This run uses the ASAP7 PDK with modified .lib files. The gates' delay, capacitance and power values were changed, so the results differ from those of the original ASAP7. The other PDK files (.lef, .gds, wire RC) are unchanged.

$ cat src/rtl/cgol_pkg.sv
// Shared types and default board geometry for the Game-of-Life seed loader,
// generation engine and board state store.
package cgol_pkg;

  localparam int DEF_WIDTH   = 8;
  localparam int DEF_REGBITS = 3;

  typedef enum logic [1:0] {
    IDLE  = 2'd0,
    LOAD  = 2'd1,
    CHECK = 2'd2,
    RUN   = 2'd3
  } loader_state_t;

endpackage

$ cat src/rtl/gen_ticker.sv
// Generation pacer: divides clk by TICKDIV into one-cycle gen_tick pulses and
// counts generations. clear zeroes both counters; dropping enable discards a pending tick.
module gen_ticker #(
  parameter int TICKDIV = 1000000,
  parameter int CNTBITS = 16
) (
  input  logic               clk,
  input  logic               reset,
  input  logic               clear,
  input  logic               enable,
  output logic               gen_tick,
  output logic [CNTBITS-1:0] gen_count
);

  localparam int TW = $clog2(TICKDIV);
  localparam logic [TW-1:0] TMAX = TW'(TICKDIV - 1);

  logic [TW-1:0]      cnt_q, cnt_d;
  logic               tick_q, tick_d;
  logic [CNTBITS-1:0] count_q, count_d;

  always_comb begin
    cnt_d   = cnt_q;
    tick_d  = 1'b0;
    count_d = count_q;
    if (clear) begin
      cnt_d   = '0;
      count_d = '0;
    end else if (enable) begin
      if (cnt_q == TMAX) begin
        cnt_d   = '0;
        tick_d  = 1'b1;
        count_d = count_q + CNTBITS'(1);
      end else begin
        cnt_d = cnt_q + TW'(1);
      end
    end else begin
      cnt_d = '0;
    end
  end

  always_ff @(posedge clk) begin
    if (reset) begin
      cnt_q   <= '0;
      tick_q  <= 1'b0;
      count_q <= '0;
    end else begin
      cnt_q   <= cnt_d;
      tick_q  <= tick_d;
      count_q <= count_d;
    end
  end

  assign gen_tick  = tick_q;
  assign gen_count = count_q;

endmodule

$ cat src/rtl/seed_loader.sv
// Seed loader: streams one board row per handshake into the state store, then
// releases and paces the generation engine. Optional checksum word: SEED_CHECKSUM_EN.
module seed_loader
  import cgol_pkg::*;
#(
  parameter int WIDTH   = DEF_WIDTH,
  parameter int REGBITS = DEF_REGBITS,
  parameter int TICKDIV = 1000000,
  parameter int CNTBITS = 16
) (
  input  logic               clk,
  input  logic               reset,
  input  logic               load_req,
  input  logic               in_valid,
  input  logic [WIDTH-1:0]   in_data,
  output logic               in_ready,
  output logic               wr_en,
  output logic [REGBITS-1:0] wr_addr,
  output logic [WIDTH-1:0]   wr_data,
  output logic               run,
  output logic               gen_tick,
  output logic [CNTBITS-1:0] gen_count,
  output logic               load_done,
  output logic               seed_err,
  output loader_state_t      dbg_state
);

  localparam logic [REGBITS-1:0] LAST_ROW = '1;

  loader_state_t      state_q, state_d;
  logic [REGBITS-1:0] idx_q, idx_d;
  logic               in_ready_q;
  logic               wr_en_q, wr_en_d;
  logic [REGBITS-1:0] wr_addr_q, wr_addr_d;
  logic [WIDTH-1:0]   wr_data_q, wr_data_d;
  logic               run_q, load_done_q;
  logic               accept, enter_run, tick_enable;
`ifdef SEED_CHECKSUM_EN
  logic [WIDTH-1:0]   csum_q, csum_d;
  logic               err_q, err_d;
`endif

  // A word transfers on a rising edge with in_valid=1 and in_ready=1, unless
  // load_req is high that cycle: the restart wins and the word is dropped.
  assign accept = in_valid & in_ready_q & ~load_req;

  always_comb begin
    state_d   = state_q;
    idx_d     = idx_q;
    wr_en_d   = 1'b0;
    wr_addr_d = wr_addr_q;
    wr_data_d = wr_data_q;
`ifdef SEED_CHECKSUM_EN
    csum_d    = csum_q;
    err_d     = err_q;
`endif
    if (load_req) begin
      state_d = LOAD;
      idx_d   = '0;
`ifdef SEED_CHECKSUM_EN
      csum_d  = '0;
      err_d   = 1'b0;
`endif
    end else begin
      case (state_q)
        LOAD: begin
          if (accept) begin
            wr_en_d   = 1'b1;
            wr_addr_d = idx_q;
            wr_data_d = in_data;
            idx_d     = idx_q + REGBITS'(1);
`ifdef SEED_CHECKSUM_EN
            csum_d    = csum_q ^ in_data;
            if (idx_q == LAST_ROW) state_d = CHECK;
`else
            if (idx_q == LAST_ROW) state_d = RUN;
`endif
          end
        end
`ifdef SEED_CHECKSUM_EN
        CHECK: begin
          if (accept) begin
            if (in_data == csum_q) begin
              state_d = RUN;
              err_d   = 1'b0;
            end else begin
              state_d = IDLE;
              err_d   = 1'b1;
            end
          end
        end
`endif
        default: ;
      endcase
    end
  end

  assign enter_run   = (state_d == RUN) && (state_q != RUN);
  // Ticking only while staying in RUN drops a tick that would land on the exit cycle.
  assign tick_enable = (state_q == RUN) && (state_d == RUN);

  always_ff @(posedge clk) begin
    if (reset) begin
      state_q     <= IDLE;
      idx_q       <= '0;
      in_ready_q  <= 1'b0;
      wr_en_q     <= 1'b0;
      wr_addr_q   <= '0;
      wr_data_q   <= '0;
      run_q       <= 1'b0;
      load_done_q <= 1'b0;
    end else begin
      state_q     <= state_d;
      idx_q       <= idx_d;
      in_ready_q  <= (state_d == LOAD) || (state_d == CHECK);
      wr_en_q     <= wr_en_d;
      wr_addr_q   <= wr_addr_d;
      wr_data_q   <= wr_data_d;
      run_q       <= (state_d == RUN);
      load_done_q <= enter_run;
    end
  end

`ifdef SEED_CHECKSUM_EN
  always_ff @(posedge clk) begin
    if (reset) begin
      csum_q <= '0;
      err_q  <= 1'b0;
    end else begin
      csum_q <= csum_d;
      err_q  <= err_d;
    end
  end

  assign seed_err = err_q;
`else
  assign seed_err = 1'b0;
`endif

  gen_ticker #(
    .TICKDIV (TICKDIV),
    .CNTBITS (CNTBITS)
  ) u_ticker (
    .clk       (clk),
    .reset     (reset),
    .clear     (enter_run),
    .enable    (tick_enable),
    .gen_tick  (gen_tick),
    .gen_count (gen_count)
  );

  assign in_ready  = in_ready_q;
  assign wr_en     = wr_en_q;
  assign wr_addr   = wr_addr_q;
  assign wr_data   = wr_data_q;
  assign run       = run_q;
  assign load_done = load_done_q;
  assign dbg_state = state_q;

endmodule

$ cat config.mk
export PLATFORM = asap7
export DESIGN_NAME = seed_loader
export DESIGN_NICKNAME = d
export VERILOG_FILES = /design/src/rtl/cgol_pkg.sv /design/src/rtl/gen_ticker.sv /design/src/rtl/seed_loader.sv
export SDC_FILE = /design/constraint.sdc
export NUM_CORES = 1
export LEC_CHECK = 0
export ABC_AREA = 1
export BC_NLDM_LIB_FILES = /design/modified/asap7sc7p5t_AO_RVT_FF_nldm_211120.lib /design/modified/asap7sc7p5t_INVBUF_RVT_FF_nldm_220122.lib /design/modified/asap7sc7p5t_OA_RVT_FF_nldm_211120.lib /design/modified/asap7sc7p5t_SIMPLE_RVT_FF_nldm_211120.lib /design/modified/asap7sc7p5t_SEQ_RVT_FF_nldm_220123.lib
export BUFFER_PORTS_ARGS = -buffer_cell BUFx4_ASAP7_75t_R
export CELL_PAD_IN_SITES_DETAIL_PLACEMENT = 0
export CELL_PAD_IN_SITES_GLOBAL_PLACEMENT = 1
export CORE_MARGIN = 2
export CORE_UTILIZATION = 47
export CORNER = BC
export CTS_BUF_LIST = BUFx4_ASAP7_75t_R
export DETAILED_ROUTE_END_ITERATION = 16
export PLACE_DENSITY = 0.88
export SETUP_SLACK_MARGIN = 15.0
export SYNTH_ARGS = -nofsm -noshare
export SYNTH_HDL_FRONTEND = slang
export SYNTH_SLANG_ARGS = --single-unit
$ cat constraint.sdc
# times in ps, capacitances in fF
create_clock -name clk -period 220 [get_ports clk]
set_input_delay 44 -clock clk [delete_from_list [all_inputs] [get_ports clk]]
set_output_delay 44 -clock clk [all_outputs]
set_load 5 [all_outputs]
$ cat asap7_excerpts/config.mk
# Some lines of asap7/config.mk
# A value set with ?= is a default, which the design's own settings replace.
export DONT_USE_CELLS          = *x1p*_ASAP7* *xp*_ASAP7*
export DONT_USE_CELLS          += SDF* ICG*
export PLACE_DENSITY ?= 0.60
export MIN_ROUTING_LAYER       ?= M2
export MIN_CLK_ROUTING_LAYER   ?= M4
export MAX_ROUTING_LAYER       ?= M7
$ cat asap7_excerpts/tech.lef
# Some lines of asap7/lef/asap7_tech_1x_201209.lef
LAYER M1
  TYPE ROUTING ;
  DIRECTION VERTICAL ;
  PITCH 0.036 ;
  WIDTH 0.018 ;
END M1
LAYER M2
  TYPE ROUTING ;
  DIRECTION HORIZONTAL ;
  WIDTH 0.018 ;
  PITCH 0.045 0.036 ;
END M2
LAYER M3
  TYPE ROUTING ;
  DIRECTION VERTICAL ;
  PITCH 0.036 ;
  WIDTH 0.018 ;
END M3
LAYER M4
  TYPE ROUTING ;
  DIRECTION HORIZONTAL ;
  PITCH 0.048 ;
  WIDTH 0.024 ;
END M4
LAYER M5
  TYPE ROUTING ;
  DIRECTION VERTICAL ;
  PITCH 0.048 ;
  WIDTH 0.024 ;
END M5
LAYER M6
  TYPE ROUTING ;
  DIRECTION HORIZONTAL ;
  PITCH 0.064 ;
  WIDTH 0.032 ;
END M6
LAYER M7
  TYPE ROUTING ;
  DIRECTION VERTICAL ;
  PITCH 0.064 ;
  WIDTH 0.032 ;
  TYPE ROUTING ;
  DIRECTION VERTICAL ;
END M7
# Some lines of asap7/lef/asap7sc7p5t_28_R_1x_220121a.lef
SITE asap7sc7p5t
  CLASS CORE ;
  SIZE 0.054 BY 0.270 ;
END asap7sc7p5t
$ cat asap7_excerpts/setRC.tcl
# Some lines of asap7/setRC.tcl
# Resistance in kohm and capacitance in fF, per um of wire. Final timing uses extracted values instead.
set_layer_rc -layer M2 -resistance 4.62311E-02 -capacitance 1.84542E-01
set_layer_rc -layer M3 -resistance 3.63251E-02 -capacitance 1.53955E-01
set_layer_rc -layer M4 -resistance 2.03083E-02 -capacitance 1.89434E-01
set_layer_rc -layer M5 -resistance 1.93005E-02 -capacitance 1.71593E-01
set_layer_rc -layer M6 -resistance 1.18619E-02 -capacitance 1.76146E-01
set_layer_rc -layer M7 -resistance 1.25311E-02 -capacitance 1.47030E-01
set_wire_rc -signal -resistance 3.23151E-02 -capacitance 1.73323E-01
set_wire_rc -clock -resistance 5.13971E-02 -capacitance 1.44549E-01
$ cat asap7_excerpts/modified/cells.lib
/* modified .lib: these are not the original PDK's values */
/* An excerpt, not the whole library; the values are the modified ones that the flow read. It holds,
   for a selection of cell families, the type with the most instances after synthesis of run 1. Some
   cells of the worst setup path after synthesis of run 1 are included. Delay tables are given for
   some arcs of that path, cut to the rows and columns near its slews and loads. Further tables are
   examples, with their first few index points only. Units and nominal conditions, the same in each
   file, are given once. Everything else is left out. */
/* /design/modified/asap7sc7p5t_AO_RVT_FF_nldm_211120.lib (modified) */
library (asap7sc7p5t_AO_RVT_FF_nldm_211120) {
  delay_model : table_lookup;
  capacitive_load_unit (1,ff);
  leakage_power_unit : "1pW";
  time_unit : "1ps";
  voltage_unit : "1V";
  nom_voltage : 0.77;
  lu_table_template (delay_template_7x7_x1) {
    variable_1 : input_net_transition;
    variable_2 : total_output_net_capacitance;
  }
  cell (AOI21x1_ASAP7_75t_R) {
    area : 0.11664;
    leakage_power () {
      value : 60.5944;
    }
    pin (Y) {
      direction : output;
      function : "(!A1 * !B) + (!A2 * !B)";
      max_capacitance : 23.04;
      timing () {
        related_pin : "A1";
        timing_sense : negative_unate;
        timing_type : combinational;
        cell_rise (delay_template_7x7_x1) {
          index_1 ("5, 10, 20");
          index_2 ("0.36, 0.72");
          values ( \
            "5.19228, 6.0938", \
            "6.01026, 7.01248", \
            "7.1294, 8.2834" \
          );
        }
      }
    }
    pin (A1) {
      direction : input;
      capacitance : 1.10341;
      rise_capacitance : 1.08872;
      fall_capacitance : 1.10341;
    }
    pin (A2) {
      direction : input;
      capacitance : 0.969895;
      rise_capacitance : 0.969068;
      fall_capacitance : 0.969895;
    }
    pin (B) {
      direction : input;
      capacitance : 1.10504;
      rise_capacitance : 1.10504;
      fall_capacitance : 1.10283;
    }
  }
}
/* /design/modified/asap7sc7p5t_INVBUF_RVT_FF_nldm_220122.lib (modified) */
library (asap7sc7p5t_INVBUF_RVT_FF_nldm_211120) {
  lu_table_template (delay_template_7x7_x1) {
    variable_1 : input_net_transition;
    variable_2 : total_output_net_capacitance;
  }
  power_lut_template (power_template_7x7_x1) {
    variable_1 : input_transition_time;
    variable_2 : total_output_net_capacitance;
  }
  cell (BUFx2_ASAP7_75t_R) {
    area : 0.0729;
    leakage_power () {
      value : 62.6246;
    }
    pin (Y) {
      direction : output;
      function : "A";
      max_capacitance : 92.16;
    }
    pin (A) {
      direction : input;
      capacitance : 0.675139;
      rise_capacitance : 0.675139;
      fall_capacitance : 0.674746;
    }
  }
  cell (BUFx6f_ASAP7_75t_R) {
    area : 0.1458;
    pin (Y) {
      direction : output;
      function : "A";
      max_capacitance : 184.32;
      timing () {
        related_pin : "A";
        timing_sense : positive_unate;
        timing_type : combinational;
        cell_rise (delay_template_7x7_x1) {
          index_1 ("10, 20, 40");
          index_2 ("5.76, 11.52");
          values ( \
            "13.2897, 15.9687", \
            "15.6401, 18.3307", \
            "18.8795, 21.6376" \
          );
        }
      }
    }
    pin (A) {
      direction : input;
      capacitance : 1.5598;
      rise_capacitance : 1.5598;
      fall_capacitance : 1.55566;
    }
  }
  cell (INVx1_ASAP7_75t_R) {
    area : 0.04374;
    leakage_power () {
      value : 21.5267;
    }
    pin (Y) {
      direction : output;
      function : "!A";
      max_capacitance : 46.08;
      timing () {
        related_pin : "A";
        timing_sense : negative_unate;
        timing_type : combinational;
        cell_rise (delay_template_7x7_x1) {
          index_1 ("5, 10, 20");
          index_2 ("0.72, 1.44, 2.88");
          values ( \
            "5.14806, 7.10554, 10.9386", \
            "6.61307, 8.77241, 12.5882", \
            "8.68634, 11.5546, 16.0743" \
          );
        }
      }
      internal_power () {
        related_pin : "A";
        rise_power (power_template_7x7_x1) {
          index_1 ("5, 10");
          index_2 ("0.72, 1.44");
          values ( \
            "0.135819, 0.139881", \
            "0.130771, 0.133215" \
          );
        }
      }
    }
    pin (A) {
      direction : input;
      capacitance : 0.793111;
      rise_capacitance : 0.793066;
      fall_capacitance : 0.793111;
    }
  }
}
/* /design/modified/asap7sc7p5t_OA_RVT_FF_nldm_211120.lib (modified) */
library (asap7sc7p5t_OA_RVT_FF_nldm_211120) {
  lu_table_template (delay_template_7x7_x1) {
    variable_1 : input_net_transition;
    variable_2 : total_output_net_capacitance;
  }
  cell (OA21x2_ASAP7_75t_R) {
    area : 0.10206;
    leakage_power () {
      value : 108.922;
    }
    pin (Y) {
      direction : output;
      function : "(A1 * B) + (A2 * B)";
      max_capacitance : 92.16;
      timing () {
        related_pin : "A1";
        timing_sense : positive_unate;
        timing_type : combinational;
        cell_rise (delay_template_7x7_x1) {
          index_1 ("5, 10");
          index_2 ("1.44, 2.88, 5.76");
          values ( \
            "13.0975, 15.2166, 18.8466", \
            "14.3213, 16.441, 20.0681" \
          );
        }
      }
    }
    pin (A1) {
      direction : input;
      capacitance : 0.704927;
      rise_capacitance : 0.695537;
      fall_capacitance : 0.704927;
    }
    pin (A2) {
      direction : input;
      capacitance : 0.739279;
      rise_capacitance : 0.739279;
      fall_capacitance : 0.7392;
    }
    pin (B) {
      direction : input;
      capacitance : 0.725406;
      rise_capacitance : 0.725406;
      fall_capacitance : 0.717347;
    }
  }
}
/* /design/modified/asap7sc7p5t_SIMPLE_RVT_FF_nldm_211120.lib (modified) */
library (asap7sc7p5t_SIMPLE_RVT_FF_nldm_250407) {
  lu_table_template (delay_template_7x7) {
    variable_1 : input_net_transition;
    variable_2 : total_output_net_capacitance;
  }
  power_lut_template (power_template_7x7) {
    variable_1 : input_transition_time;
    variable_2 : total_output_net_capacitance;
  }
  cell (AND3x1_ASAP7_75t_R) {
    area : 0.08748;
    cell_leakage_power : 63.8375;
    leakage_power () {
      value : 63.8375;
    }
    pin (Y) {
      direction : output;
      function : "(A * B * C)";
      max_capacitance : 46.08;
    }
    pin (A) {
      direction : input;
      capacitance : 0.685988;
      rise_capacitance : 0.685043;
      fall_capacitance : 0.685988;
    }
    pin (B) {
      direction : input;
      capacitance : 0.643069;
      rise_capacitance : 0.643069;
      fall_capacitance : 0.63134;
    }
    pin (C) {
      direction : input;
      capacitance : 0.677688;
      rise_capacitance : 0.677688;
      fall_capacitance : 0.665152;
    }
  }
  cell (AND3x2_ASAP7_75t_R) {
    area : 0.10206;
    pin (Y) {
      direction : output;
      function : "(A * B * C)";
      max_capacitance : 92.16;
      timing () {
        related_pin : "A";
        timing_sense : positive_unate;
        timing_type : combinational;
        cell_rise (delay_template_7x7) {
          index_1 ("10, 20");
          index_2 ("1.44, 2.88");
          values ( \
            "15.6021, 17.769", \
            "17.6598, 19.8142" \
          );
        }
      }
    }
    pin (A) {
      direction : input;
      capacitance : 0.686832;
      rise_capacitance : 0.685928;
      fall_capacitance : 0.686832;
    }
    pin (B) {
      direction : input;
      capacitance : 0.642952;
      rise_capacitance : 0.642952;
      fall_capacitance : 0.631418;
    }
    pin (C) {
      direction : input;
      capacitance : 0.677794;
      rise_capacitance : 0.677794;
      fall_capacitance : 0.66536;
    }
  }
  cell (NAND2x1_ASAP7_75t_R) {
    area : 0.08748;
    cell_leakage_power : 91.2785;
    leakage_power () {
      value : 91.2785;
    }
    pin (Y) {
      direction : output;
      function : "(!A) + (!B)";
      max_capacitance : 46.08;
      internal_power () {
        related_pin : "B";
        rise_power (power_template_7x7) {
          index_1 ("5, 10, 20");
          index_2 ("0.72, 1.44");
          values ( \
            "0.258992, 0.283162", \
            "0.236216, 0.257186", \
            "0.228164, 0.240709" \
          );
        }
      }
    }
    pin (A) {
      direction : input;
      capacitance : 0.852394;
      rise_capacitance : 0.852394;
      fall_capacitance : 0.825795;
    }
    pin (B) {
      direction : input;
      capacitance : 0.853634;
      rise_capacitance : 0.852363;
      fall_capacitance : 0.853634;
    }
  }
  cell (NAND3x2_ASAP7_75t_R) {
    area : 0.2916;
    pin (Y) {
      direction : output;
      function : "(!A) + (!B) + (!C)";
      max_capacitance : 92.16;
      timing () {
        related_pin : "A";
        timing_sense : negative_unate;
        timing_type : combinational;
        cell_rise (delay_template_7x7) {
          index_1 ("10, 20");
          index_2 ("1.44, 2.88, 5.76");
          values ( \
            "7.72698, 9.57292, 13.1271", \
            "9.88269, 12.2012, 15.9624" \
          );
        }
      }
    }
    pin (A) {
      direction : input;
      capacitance : 2.28397;
      rise_capacitance : 2.27596;
      fall_capacitance : 2.28397;
    }
    pin (B) {
      direction : input;
      capacitance : 2.22854;
      rise_capacitance : 2.22854;
      fall_capacitance : 2.15762;
    }
    pin (C) {
      direction : input;
      capacitance : 2.06767;
      rise_capacitance : 2.06767;
      fall_capacitance : 1.99082;
    }
  }
  cell (NOR2x1_ASAP7_75t_R) {
    area : 0.08748;
    cell_leakage_power : 42.2031;
    leakage_power () {
      value : 42.2031;
    }
    pin (Y) {
      direction : output;
      function : "(!A * !B)";
      max_capacitance : 46.08;
    }
    pin (A) {
      direction : input;
      capacitance : 1.05676;
      rise_capacitance : 1.02117;
      fall_capacitance : 1.05676;
    }
    pin (B) {
      direction : input;
      capacitance : 1.07106;
      rise_capacitance : 1.07106;
      fall_capacitance : 1.06916;
    }
  }
  cell (NOR2x2_ASAP7_75t_R) {
    area : 0.1458;
    pin (Y) {
      direction : output;
      function : "(!A * !B)";
      max_capacitance : 92.16;
      timing () {
        related_pin : "A";
        timing_sense : negative_unate;
        timing_type : combinational;
        cell_fall (delay_template_7x7) {
          index_1 ("10, 20, 40");
          index_2 ("2.88, 5.76, 11.52");
          values ( \
            "8.10895, 10.8602, 16.2377", \
            "10.2858, 13.3414, 18.7589", \
            "13.2787, 17.2435, 23.6926" \
          );
        }
      }
    }
    pin (A) {
      direction : input;
      capacitance : 2.04506;
      rise_capacitance : 1.97762;
      fall_capacitance : 2.04506;
    }
    pin (B) {
      direction : input;
      capacitance : 2.15978;
      rise_capacitance : 2.15978;
      fall_capacitance : 2.15569;
    }
  }
  cell (OR3x1_ASAP7_75t_R) {
    area : 0.08748;
    cell_leakage_power : 95.3768;
    leakage_power () {
      value : 95.3768;
    }
    pin (Y) {
      direction : output;
      function : "(A) + (B) + (C)";
      max_capacitance : 46.08;
      timing () {
        related_pin : "A";
        timing_sense : positive_unate;
        timing_type : combinational;
        cell_rise (delay_template_7x7) {
          index_1 ("5, 10");
          index_2 ("0.72, 1.44");
          values ( \
            "13.081, 15.8066", \
            "14.9238, 17.6528" \
          );
        }
      }
    }
    pin (A) {
      direction : input;
      capacitance : 0.77136;
      rise_capacitance : 0.77136;
      fall_capacitance : 0.769911;
    }
    pin (B) {
      direction : input;
      capacitance : 0.723561;
      rise_capacitance : 0.709723;
      fall_capacitance : 0.723561;
    }
    pin (C) {
      direction : input;
      capacitance : 0.762596;
      rise_capacitance : 0.747132;
      fall_capacitance : 0.762596;
    }
  }
  cell (TIELOx1_ASAP7_75t_R) {
    area : 0.04374;
    cell_leakage_power : 0.930182;
    leakage_power () {
      value : 0.930182;
    }
    pin (L) {
      direction : output;
      function : "0";
    }
  }
  cell (XOR2x2_ASAP7_75t_R) {
    area : 0.16038;
    cell_leakage_power : 167.183;
    leakage_power () {
      value : 167.183;
    }
    pin (Y) {
      direction : output;
      function : "(A * !B) + (!A * B)";
      max_capacitance : 92.16;
      timing () {
        related_pin : "A";
        timing_sense : non_unate;
        timing_type : combinational;
        cell_rise (delay_template_7x7) {
          index_1 ("5, 10");
          index_2 ("1.44, 2.88, 5.76");
          values ( \
            "19.2461, 21.4001, 25.0668", \
            "20.4687, 22.6261, 26.2921" \
          );
        }
      }
    }
    pin (A) {
      direction : input;
      capacitance : 0.985868;
      rise_capacitance : 0.909532;
      fall_capacitance : 0.985868;
    }
    pin (B) {
      direction : input;
      capacitance : 1.07092;
      rise_capacitance : 1.07092;
      fall_capacitance : 1.06445;
    }
  }
}
/* /design/modified/asap7sc7p5t_SEQ_RVT_FF_nldm_220123.lib (modified) */
library (asap7sc7p5t_SEQ_RVT_FF_nldm_220123) {
  lu_table_template (delay_template_7x7) {
    variable_1 : input_net_transition;
    variable_2 : total_output_net_capacitance;
  }
  power_lut_template (passive_power_template_7x1) {
    variable_1 : input_transition_time;
  }
  cell (DFFHQNx1_ASAP7_75t_R) {
    area : 0.2916;
    leakage_power () {
      value : 198.921;
    }
    pin (QN) {
      direction : output;
      function : "IQN";
      max_capacitance : 46.08;
      timing () {
        related_pin : "CLK";
        timing_sense : non_unate;
        timing_type : rising_edge;
        cell_rise (delay_template_7x7) {
          index_1 ("5, 10");
          index_2 ("2.88, 5.76");
          values ( \
            "33.1757, 40.2866", \
            "34.3763, 41.5033" \
          );
        }
      }
    }
    pin (CLK) {
      direction : input;
      capacitance : 0.53245;
      rise_capacitance : 0.527798;
      fall_capacitance : 0.53245;
      internal_power () {
        when : "(!D * !QN)";
        fall_power (passive_power_template_7x1) {
          index_1 ("5, 10, 20");
          values ( \
            "0.751836, 0.745767, 0.740366" \
          );
        }
      }
    }
    pin (D) {
      direction : input;
      capacitance : 0.633777;
      rise_capacitance : 0.633777;
      fall_capacitance : 0.631641;
    }
    ff (IQN,IQNN) {
      clocked_on : "CLK";
      next_state : "!D";
    }
  }
}
Results with the modified .lib:
# Word level (Yosys, flattened, before mapping)
# Index checks and enable logic that the tools add are counted.
# op_classes
addsub	3
eq_ne	8
mux	6
bitwise	5
reduce_logical	11
# ops
cell	n
20-bit by 1-bit adder with 20-bit output, second input constant	1
20-bit equality test, second input constant	1
16-bit by 1-bit adder with 16-bit output, second input constant	1
2-bit 2-to-1 mux	4
2-bit equality test, second input constant	3
3-bit OR reduction	2
2-bit by 1-bit equality test with 1-bit output, second input constant	2
2-bit AND reduction	2
2-bit OR reduction	2
4-bit OR reduction	1
3-bit by 1-bit adder with 3-bit output, second input constant	1
3-bit equality test, second input constant	1
1-bit NOT	3
3-bit AND reduction	1
1-bit bitwise AND	2
1-bit logical AND	2
1-bit 2-to-1 mux	2
2-bit inequality test, second input constant	1
1-bit logical OR	1
# totals
reg_bits	57
inputBits	12
word_cells	44

# Logic depth before layout (Yosys ltp)
# Gate-level depths: netlist of run 1.
# depth
ltp_word	9
mapped_depth	10
depth_no_buf	9

# Hierarchy
# From an unflattened synthesis of run 1, not the netlist that was laid out.
# unflattened
cells_unflattened	370
hier_area_um2	47.429
# modules_own_cells
module	n_inst	cells_per_inst	area_per_inst_um2	seq_area_each_um2
gen_ticker	1	264	34.380	10.789
seed_loader	1	106	13.049	5.832

# Worst setup path after synthesis of run 1
# OpenSTA, ideal clock, no wires.
# synth_timing
path_kind	register to register
from	register u_ticker.cnt_q[0]
to	register u_ticker.cnt_q[3]
setup_time_ps	11.7
arrival_ps	146.5
t_required_ps	208.3
setup_slack_ps	61.9
path_stages_with_launch	9
path_buffers	1
period_less_slack_ps	158.1
path_cell_list	DFFHQNx1 > NOR2x2 > NAND3x2 > NOR3x2 > NAND2x2 > NOR2x2 > NOR2x2 > BUFx6f > AND3x2
# synth_via
elab_chain_len	2
# synth_lines
item	line_no	source
start, declared	gen_ticker.sv:18	logic [TW-1:0] cnt_q, cnt_d;
start signal, assigned	gen_ticker.sv:48	cnt_q <= cnt_d;
branches (longest 2 deep; another with 20-bit by 1-bit adder with 20-bit output)	--	
# Several ways; the timed one is not identified.
# A chain may end at the register's enable or synchronous reset.

# Worst setup path after layout of run 1
# layout_timing
from	register u_ticker.cnt_q[0]
to	register u_ticker.cnt_q[14]
# The elaborated chain is that of the path after synthesis.

# Cells and area after synthesis of run 1, for the excerpt's cell types
# synth_cell_usage
cell_type	n	area_um2
INVx1	68	2.974
DFFHQNx1	57	16.621
NAND2x1	55	4.811
NOR2x1	30	2.624
OA21x2	25	2.552
AOI21x1	21	2.449
XOR2x2	16	2.566
AND3x1	14	1.225
NOR2x2	5	0.729
BUFx2	4	0.292
BUFx6f	3	0.437
AND3x2	2	0.204
NAND3x2	1	0.292
OR3x1	1	0.087
TIELOx1	1	0.044
types not in the excerpt (15)	59	7.538
all cells	362	45.446

# Worst setup path after synthesis of run 1, arc by arc
# OpenSTA, ideal clock, no wires.
# synth_launch
path_kind	register to register
launch_clock_arrival_ps	0.0
# synth_path_arcs
cell_type	pins	edge_in_out	input_transition_ps	fanout	output_load_fF	cell_delay_ps
DFFHQNx1	CLK to QN	rise to rise	0.0	4	4.87	36.9
NOR2x2	A to Y	rise to fall	28.9	3	3.62	12.5
NAND3x2	A to Y	fall to rise	14.2	3	4.31	12.5
NOR3x2	A to Y	rise to fall	20.1	7	7.03	14.6
NAND2x2	B to Y	fall to rise	23.3	3	4.44	13.9
NOR2x2	A to Y	rise to fall	19.4	2	3.91	11.2
NOR2x2	B to Y	fall to rise	13.0	5	6.91	12.5
BUFx6f	A to Y	rise to rise	19.3	10	9.97	17.4
AND3x2	A to Y	rise to rise	12.5	1	0.63	14.9
# synth_path_end
arrival_ps	146.5
t_required_ps	208.3
setup_slack_ps	61.9

Results with the modified .lib:
==> impl_summary.md, run 1 <==
Placed design
The HPWL reported at the end of detailed placement is 569.4 microns. The placed instance area is 51.41 sq um. The count of input and output buffers is 45. The global placement routability congestion is 0.5455.

Synth
Counting distinct cell types in the post-synthesis netlist gives 30. The yosys synthesis warning count is 1. The top cell type's share of synthesized area is 0.3657. The largest total area in the synthesized netlist belongs to DFFHQNx1_ASAP7_75t_R. After synthesis, the mean cell area works out to 0.1255 sq um. The cell area that synthesis handed to floorplanning was 45.45 sq um. The synthesized netlist net count is 374. Yosys attributes the largest share of cell area to DFFHQNx1_ASAP7_75t_R, NAND2x1_ASAP7_75t_R, INVx1_ASAP7_75t_R.

The sequential fraction of the synthesis area is 0.3657. After synthesis the netlist holds a flip-flop and latch count of 57. The post-synthesis instance total is 362.

Worst setup path
Among cell families on the critical path, the largest total delay comes from simple AND/OR/NAND/NOR gates. The worst setup path is of the flop to flop kind. STA classifies the critical path startpoint as a flop. At the worst endpoint, the arrival time is 210 ps.

The endpoint class of the critical path is a flop. The largest single stage delay on the critical path is 41 ps. The cell with the largest stage delay on the worst path is DFFHQNx1_ASAP7_75t_R. Of all nets on the critical path, the largest fanout is 14. The signal on the critical path passes through NOR2x2, NAND3x2, NOR3x2, NAND2x2, NOR2x2, NOR2x2, INVx2, AOI21x1.

The worst path required time is 256 ps. Together, buffers and inverters on the worst path number 1. The cell occurring most often along the worst timing path is NOR2x2_ASAP7_75t_R.

Cells and area
Summing all non-filler instances in the final layout gives an area of 52.87 sq um. In the final layout, the multi-input gates occupy 24.51 sq um. After the last flow step, the layout net total stands at 424.

In the final layout, the share of cells above drive strength 1 is 0.3429. The fill cell total of the finished layout is 505. The number of antenna diodes is 0. The most common cell after layout, fill and taps aside is INVx1_ASAP7_75t_R. From synthesis to final layout, the design area changed by 16.33%. In the layout the commonest cells are INVx1_ASAP7_75t_R, DFFHQNx1_ASAP7_75t_R, NAND2x1_ASAP7_75t_R. The total area of sequential cells is 16.62 sq um.

STA
The slew at the pin closest to its max-slew limit is 61.37 ps. The accumulated negative setup slack is 0 ps. The number of setup violations in the final report is 0. The clock tree skew after final layout is 3.068 ps. The final count of pins violating max slew was 0. The post-route clock period utilization is 0.7943. The hold violation count in the final report came to 0.

The peak clock frequency supported by timing is 5723 MHz. The max-slew headroom at the worst pin is 0.8082. Setup repair after global routing left no endpoint under its margin. The final critical delay including setup and external delays is 174.7 ps.

Die
The die covers 191.4 sq um. The floorplan core area is 92.36 sq um. The horizontal die dimension is 13.83 microns. After floorplanning, the core was divided into 35 placement rows. The number of I/O pins is 47. For this configuration, the core starts out at a cell density of 0.4920. The die span in y is 13.83 microns.

CTS
The clock root buffer is BUFx4_ASAP7_75t_R. The count of cells resized by post-cts repair is 0. Once the clock tree was built, the setup fixing pass inserted 0 buffers.

The clock input transition at the sequential cells of the worst setup and hold paths is 16 ps. The hold-fix buffer count after cts is 0. Clock latency on the worst-skew pair, taken at its later pin, is 43 ps. In this run, CTS created clock tree buffers numbering 9. The clock passes through at most 2 buffers. The clock net in this run drives a total of 57 sinks.

TritonCTS built the clock tree. The H-tree was split into 3 levels.

Routing
The number of optimization iterations in the first detailed-route pass is 3. The count of nets left with antenna violations once routing finished came out at 0. The total vias in the final route is 2780. In the routed design, unresolved DRC markers number 0. The detailed-route wire length per cell is 1.491 microns.

The number of DRC markers after the initial detailed-route iteration is 57. In the routed layout, each cell is associated on average with a via count of 5.708. The total detailed-routing wirelength is 726 microns.

Global route
The via count of the first global-routing pass is 2683. The first global-routing pass estimated 1230 microns of wire. For this run, the total global-route usage over all layers was measured as 0.04803. For this run the aggregate overflow at the end of global routing stands at 0.

The largest net degree at the start of global routing is 16.

Power and ir drop
In this run the static leakage power is 35.24 nW. Dividing total power by cell area gives a power density of 13260 nW/um^2. The maximum vdd ir drop is 4.039 mV.

Flow run
Max-cap violations in this run came to 0.

Hold path
The worst hold-check path type is input pin to flop.

Status
The run finished with clean final reports.
## where the power goes
part	leakage (nW)	internal (mW)	switching [mW]
combinational	22.1	0.0144	0.0193
clock	0.741	0.0856	0.176
sequential	12.4	0.405	0.00128
total	35.2	0.505	0.196
## metrics by stage
step / util / instances / hold slack, ps / total power, mW / worst slack, ps
after floorplan: - / 362 / 35.03 / 0.4426 / 61.85
after global placement: 0.5566 / 471 / 35.99 / 0.4541 / 47.56
after detailed placement: 0.5566 / 471 / 36.29 / 0.4542 / 45.47
after CTS: 0.5724 / 487 / 13.76 / 0.7061 / 46.87
after global routing: 0.5724 / 487 / 13.09 / 0.7184 / 37.17
final: 0.5724 / 487 / 15.42 / 0.7008 / 45.26
## logic make-up after synthesis
group,after synthesis,synth area share
and+or+nand+nor,148,0.3436
buffers and inverters,82,0.09400
AOI/OAI and AO/OA,57,0.1357
DFF,57,0.3657
xor gates and xnor gates,17,0.05999
other,1,0.0009625
## worst register-to-register path: stages (launching register included)
cell	delay (ps)
DFFHQNx1_ASAP7_75t_R	41
NOR2x2_ASAP7_75t_R	14
NAND3x2_ASAP7_75t_R	13
NOR3x2_ASAP7_75t_R	15
NAND2x2_ASAP7_75t_R	16
NOR2x2_ASAP7_75t_R	12
NOR2x2_ASAP7_75t_R	22
INVx2_ASAP7_75t_R	24
AOI21x1_ASAP7_75t_R	11
## final timing paths
path	startpoint	end	slack [ps]	cells past startpoint
max reg2reg	u_ticker.cnt_q[0]	u_ticker.cnt_q[14]	45	8
min reg2reg	u_ticker.cnt_q[18]	u_ticker.cnt_q[18]	37	3
min	reset	u_ticker.gen_tick	15	2
max	u_ticker.cnt_q[0]	u_ticker.cnt_q[14]	45	8
## synth_stat cells (all sizes together)
cell / count
INV: 74
NAND3: 9
OAI21: 6
TIELO: 1
NAND2: 58
BUF: 8
OA21: 25
AO21: 4
DFFHQN: 57
XOR2: 16
NOR2: 35
OR3: 1
NOR3: 5
XNOR2: 1
AND4: 5
OA211: 1
AND3: 23
AND2: 12
AOI21: 21
## final cells by class
cell class / instances / share of cell area
multi-input cells: 222 / 0.4636
clock inverters: 7 / 0.01020
clock buffers: 9 / 0.01737
repair buffers: 47 / 0.09018
inverters: 74 / 0.06481
well taps: 70 / 0.03861
flip-flops and latches: 57 / 0.3144
tie cells: 1 / 0.0008274
## metal layers
layer | wire (microns) | global-route usage | up-vias | share of wire
M7 | 0 | 0 | - | 0
M6 | 0 | 0 | 0 | 0
M5 | 22 | 0.01649 | 0 | 0.030
M4 | 61 | 0.02469 | 32 | 0.084
M3 | 318 | 0.08486 | 96 | 0.44
M2 | 324 | 0.1101 | 1443 | 0.45
M1 | - | - | 1209 | -
## state kept, by name (all words and copies together), names as in the netlist, 2 cells and up
register / flops
idx_q: 3
wr_data: 8
u_ticker.gen_count: 16
dbg_state: 2
u_ticker.cnt_q: 20
wr_addr: 3
No activity file was read; power rests on OpenSTA's default activity.
==> run 2, diff against run 1 <==
ABC_AREA = 0   (was 1)
CORE_UTILIZATION = 42   (was 47)
PLACE_DENSITY = 0.85   (was 0.88)
clock period = 150 ps   (was 220 ps; I/O delays follow)
Results with the modified .lib:
==> impl_summary.md, run 2 <==
Status
The run finished, with violations left. The checks that failed: setup timing.

Cells and area
In the layout the commonest cells are BUFx3_ASAP7_75t_R, DFFHQNx1_ASAP7_75t_R, BUFx6f_ASAP7_75t_R. The layout has 441 filler cells. The register with the most flip-flops in the layout has 20 of them. The area of the multi-input gates is 20.31 sq um. In the final layout, the share of cells above drive strength 1 is 0.5285.

At the end of the flow, the number of nets in the layout was 463. Leaving out fill and tap cells, the most frequent cell in the layout is BUFx3_ASAP7_75t_R. The total area of sequential cells is 16.62 sq um.

More flip-flops sit in one register than any other, and that register is u_ticker.cnt_q. The finished cells cover 58.50 sq um. 0 antenna diodes ended up in the layout. Relative to the synthesized area, the layout overhead comes to 49.31%.

Flow run
The total of max-cap violations is 0.

STA
The final critical-path setup slack is -69.90 ps. The final count of pins violating max slew is 0. Setup repair after global routing could not meet its margin everywhere. Hold timing on the final database bottoms out at a slack of 4.108 ps. For the final database, setup skew stands at 2.426 ps. Setup violations remaining at the end of the flow were counted as 49. At the pin with the least slew margin, the transition time is 72.76 ps.

Counting I/O delays and the setup requirement, the final critical path takes 219.9 ps. The post-route clock period utilization is 1.466. The hold violation count in the final report is 0.

Measured against its own limit, the worst slew margin works out to 0.7726. The peak clock frequency supported by timing is 4548 MHz. Summed over all failing endpoints, the final setup total negative slack is -2112 ps.

Synth
The fraction of synthesis flops using an asynchronous set or reset pin is 0. After synthesis the cells add up to 39.18 sq um. The primary flip-flop cell chosen by synthesis mapping is DFFHQNx1_ASAP7_75t_R. The cell with the most instances after synthesis is DFFHQNx1_ASAP7_75t_R. The register bit count reported by yosys is 57. The share of the synthesized area in compound gates (AO/OA/AOI/OAI) is 0.1422. The share of synthesized cell area in and, or, nand and nor gates is 0.3223. Of the total synthesized cell area, the portion taken by XOR and XNOR cells is 0.02456. By area the synthesized netlist is led by DFFHQNx1_ASAP7_75t_R, INVx1_ASAP7_75t_R, OR3x1_ASAP7_75t_R. The number of nets handed over by synthesis was 319. The fraction of the mapped netlist area in adder cells is 0. Sorting the synthesized cells by how often they occur yields DFFHQNx1_ASAP7_75t_R, INVx1_ASAP7_75t_R, OR3x1_ASAP7_75t_R. For this run, the number of Yosys warnings is 1.

Summed over all instances, the cell type with the most area after synthesis is DFFHQNx1_ASAP7_75t_R. The average instance area after synthesis is 0.1276 sq um. After technology mapping, the gate count stands at 307.

The count of distinct cell types in the synthesized netlist is 27. The largest family of logic cells by synthesized area is simple AND/OR/NAND/NOR gates. The sequential fraction of the synthesis area is 0.4243. The top cell type's share of synthesized area is 0.4243.

Routing
The total detailed-routing wirelength is 881 microns. The average via count per standard cell is 6.226. The number of DRC markers after the initial detailed-route iteration is 66. Once detail routing completed, the nets flagged for antenna violations numbered 0. The pre-antenna-repair detailed-routing pass consisted of 4 iterations. The detailed-route wire length per cell is 1.675 microns.

Across all layers, the routed design uses 3275 vias. For this run, design rule violations remaining after detail routing come to 0.

Worst setup path
STA puts the critical path data required time at 186 ps. In this run the worst path has a maximum fanout of 4. The endpoint class of the critical path is a flop. The worst reg-to-reg setup slack is -70 ps. STA classifies the critical path startpoint as a flop. Tracing the worst setup path back leads to its startpoint at u_ticker.cnt_q[4]. The data arrival time of the critical path is 256 ps. In this run the critical register-to-register path is launched from u_ticker.cnt_q[4].

The depth of the worst register-to-register path is 5. The category of the critical setup timing path is flop to flop. The timing endpoint of the critical path is u_ticker.cnt_q[17].

The reg-to-reg endpoint is u_ticker.cnt_q[17].

Global route
The via count of the first global-routing pass came to 2968. The first global-routing pass estimated 1374 microns of wire. The global-route usage over all layers is 0.05740. Entering global routing, the biggest net connects 23 pins.

After global routing the overflow that remains totals 0.

CTS
Clock-pin slew was measured on the worst setup and hold paths at 13 ps. The CTS tree is built. In this run, CTS created clock tree buffers numbering 9.

The clock root buffer is BUFx4_ASAP7_75t_R. The later pin in the worst-skew pair is clocked with a latency of 42 ps. CTS built an H-tree with a depth of 3. The largest buffer count on any clock path is 2.

The tree built by TritonCTS fans out to 57 sinks.

Die
After floorplanning, the core was divided into 35 placement rows. The die is 13.66 microns tall. In this run the horizontal extent of the chip is 13.66 microns.

The total area inside the core boundary comes to 90.32 sq um. The die covers 186.5 sq um. 47 I/O pins were placed. The initial utilization of the core area, before any placement, comes to 0.4337.

Placed design
OpenSTA, run right after detailed placement, puts the worst setup slack at -76.18 ps. The count of input and output buffers is 45. The HPWL reported at the end of detailed placement is 592.6 microns. The global placement routability congestion is 0.5607. The placed instances occupy a cell area of 50.93 sq um.

Power and ir drop
The total power divided by cell area is 17120 nW/um^2. The maximum vdd ir drop is 6.046 mV. The completed layout was analyzed and its total power is 1.001 mW. The analysis attributes to cell leakage a power of 45.04 nW.

Hold path
The path class of the tightest hold or removal check is input pin to flop.
run 2: cell types whose count changed after synthesis, sizes merged, moves of 11 or more:
cell | previous run | this run
INV | 74 | 49
OR3 | 1 | 24
NOR2 | 35 | 14
NAND2 | 58 | 22
XOR2 | 16 | 3
OA21 | 25 | 4
OA211 | 1 | 12
AOI21 | 21 | 4
run 2: final cells by class:
class	count	share of cell area
multi-input combinational	186	0.3472
sequential	57	0.2841
timing repair buffer	147	0.2674
inverter	49	0.04312
tap	70	0.03490
clock buffer	10	0.01745
clock inverter	6	0.004985
tie	1	0.0007478
run 2: cell families (layout without fill, tap and decap cells):
logic type | after synthesis | in the layout
other | 1 | 1
AOI/OAI and AO/OA | 43 | 43
DFF | 57 | 57
xor gates and xnor gates | 6 | 6
buffers and inverters | 65 | 212
and+or+nand+nor | 135 | 137
run 2: through the flow:
step           cells    util
2_1_floorplan    307       -
3_3_place_gp     470  0.5638
3_5_place_dp     470  0.5638
4_1_cts          511  0.6249
5_1_grt          526  0.6476
6_report         526  0.6476
run 2: power breakdown:
group	total, mW	switching (mW)	internal (mW)
clock network	0.340	0.216	0.124
registers	0.598	0.00264	0.595
logic	0.0633	0.0327	0.0305
run 2: how the worst min path moves through the flow:
stage | from | to | slack, ps | cells after the start
floorplan | u_ticker.cnt_q[4] | u_ticker.cnt_q[4] | 33 | 2
global placement | u_ticker.cnt_q[4] | u_ticker.cnt_q[4] | 34 | 2
detailed placement | u_ticker.cnt_q[4] | u_ticker.cnt_q[4] | 35 | 2
CTS | reset | wr_en | 3 | 2
global route | reset | wr_en | 2 | 2
finish | reset | wr_en | 4 | 2
run 2: critical path, stage by stage (launching register included):
cell and delay, ps:
DFFHQNx1_ASAP7_75t_R 30, OR5x1_ASAP7_75t_R 48, OR5x1_ASAP7_75t_R 52, OR4x1_ASAP7_75t_R 50
XOR2x2_ASAP7_75t_R 24, AND2x4_ASAP7_75t_R 9
run 2: what timing repair did:
item,4_1_cts,5_1_grt
pin swaps,28,16
gates resized for setup,71,28
setup buffers,23,12
hold buffers,0,0
gates cloned,2,3
endpoints found under the setup margin,71,82
run 2: metal layers:
layer | vias to the layer above | global-route usage | routed length (microns)
M1 | 1327 | - | -
M2 | 1734 | 0.1140 | 312
M3 | 163 | 0.1214 | 453
M4 | 51 | 0.02542 | 74
M5 | 0 | 0.01766 | 41
M6 | 0 | 0 | 0
M7 | - | 0 | 0
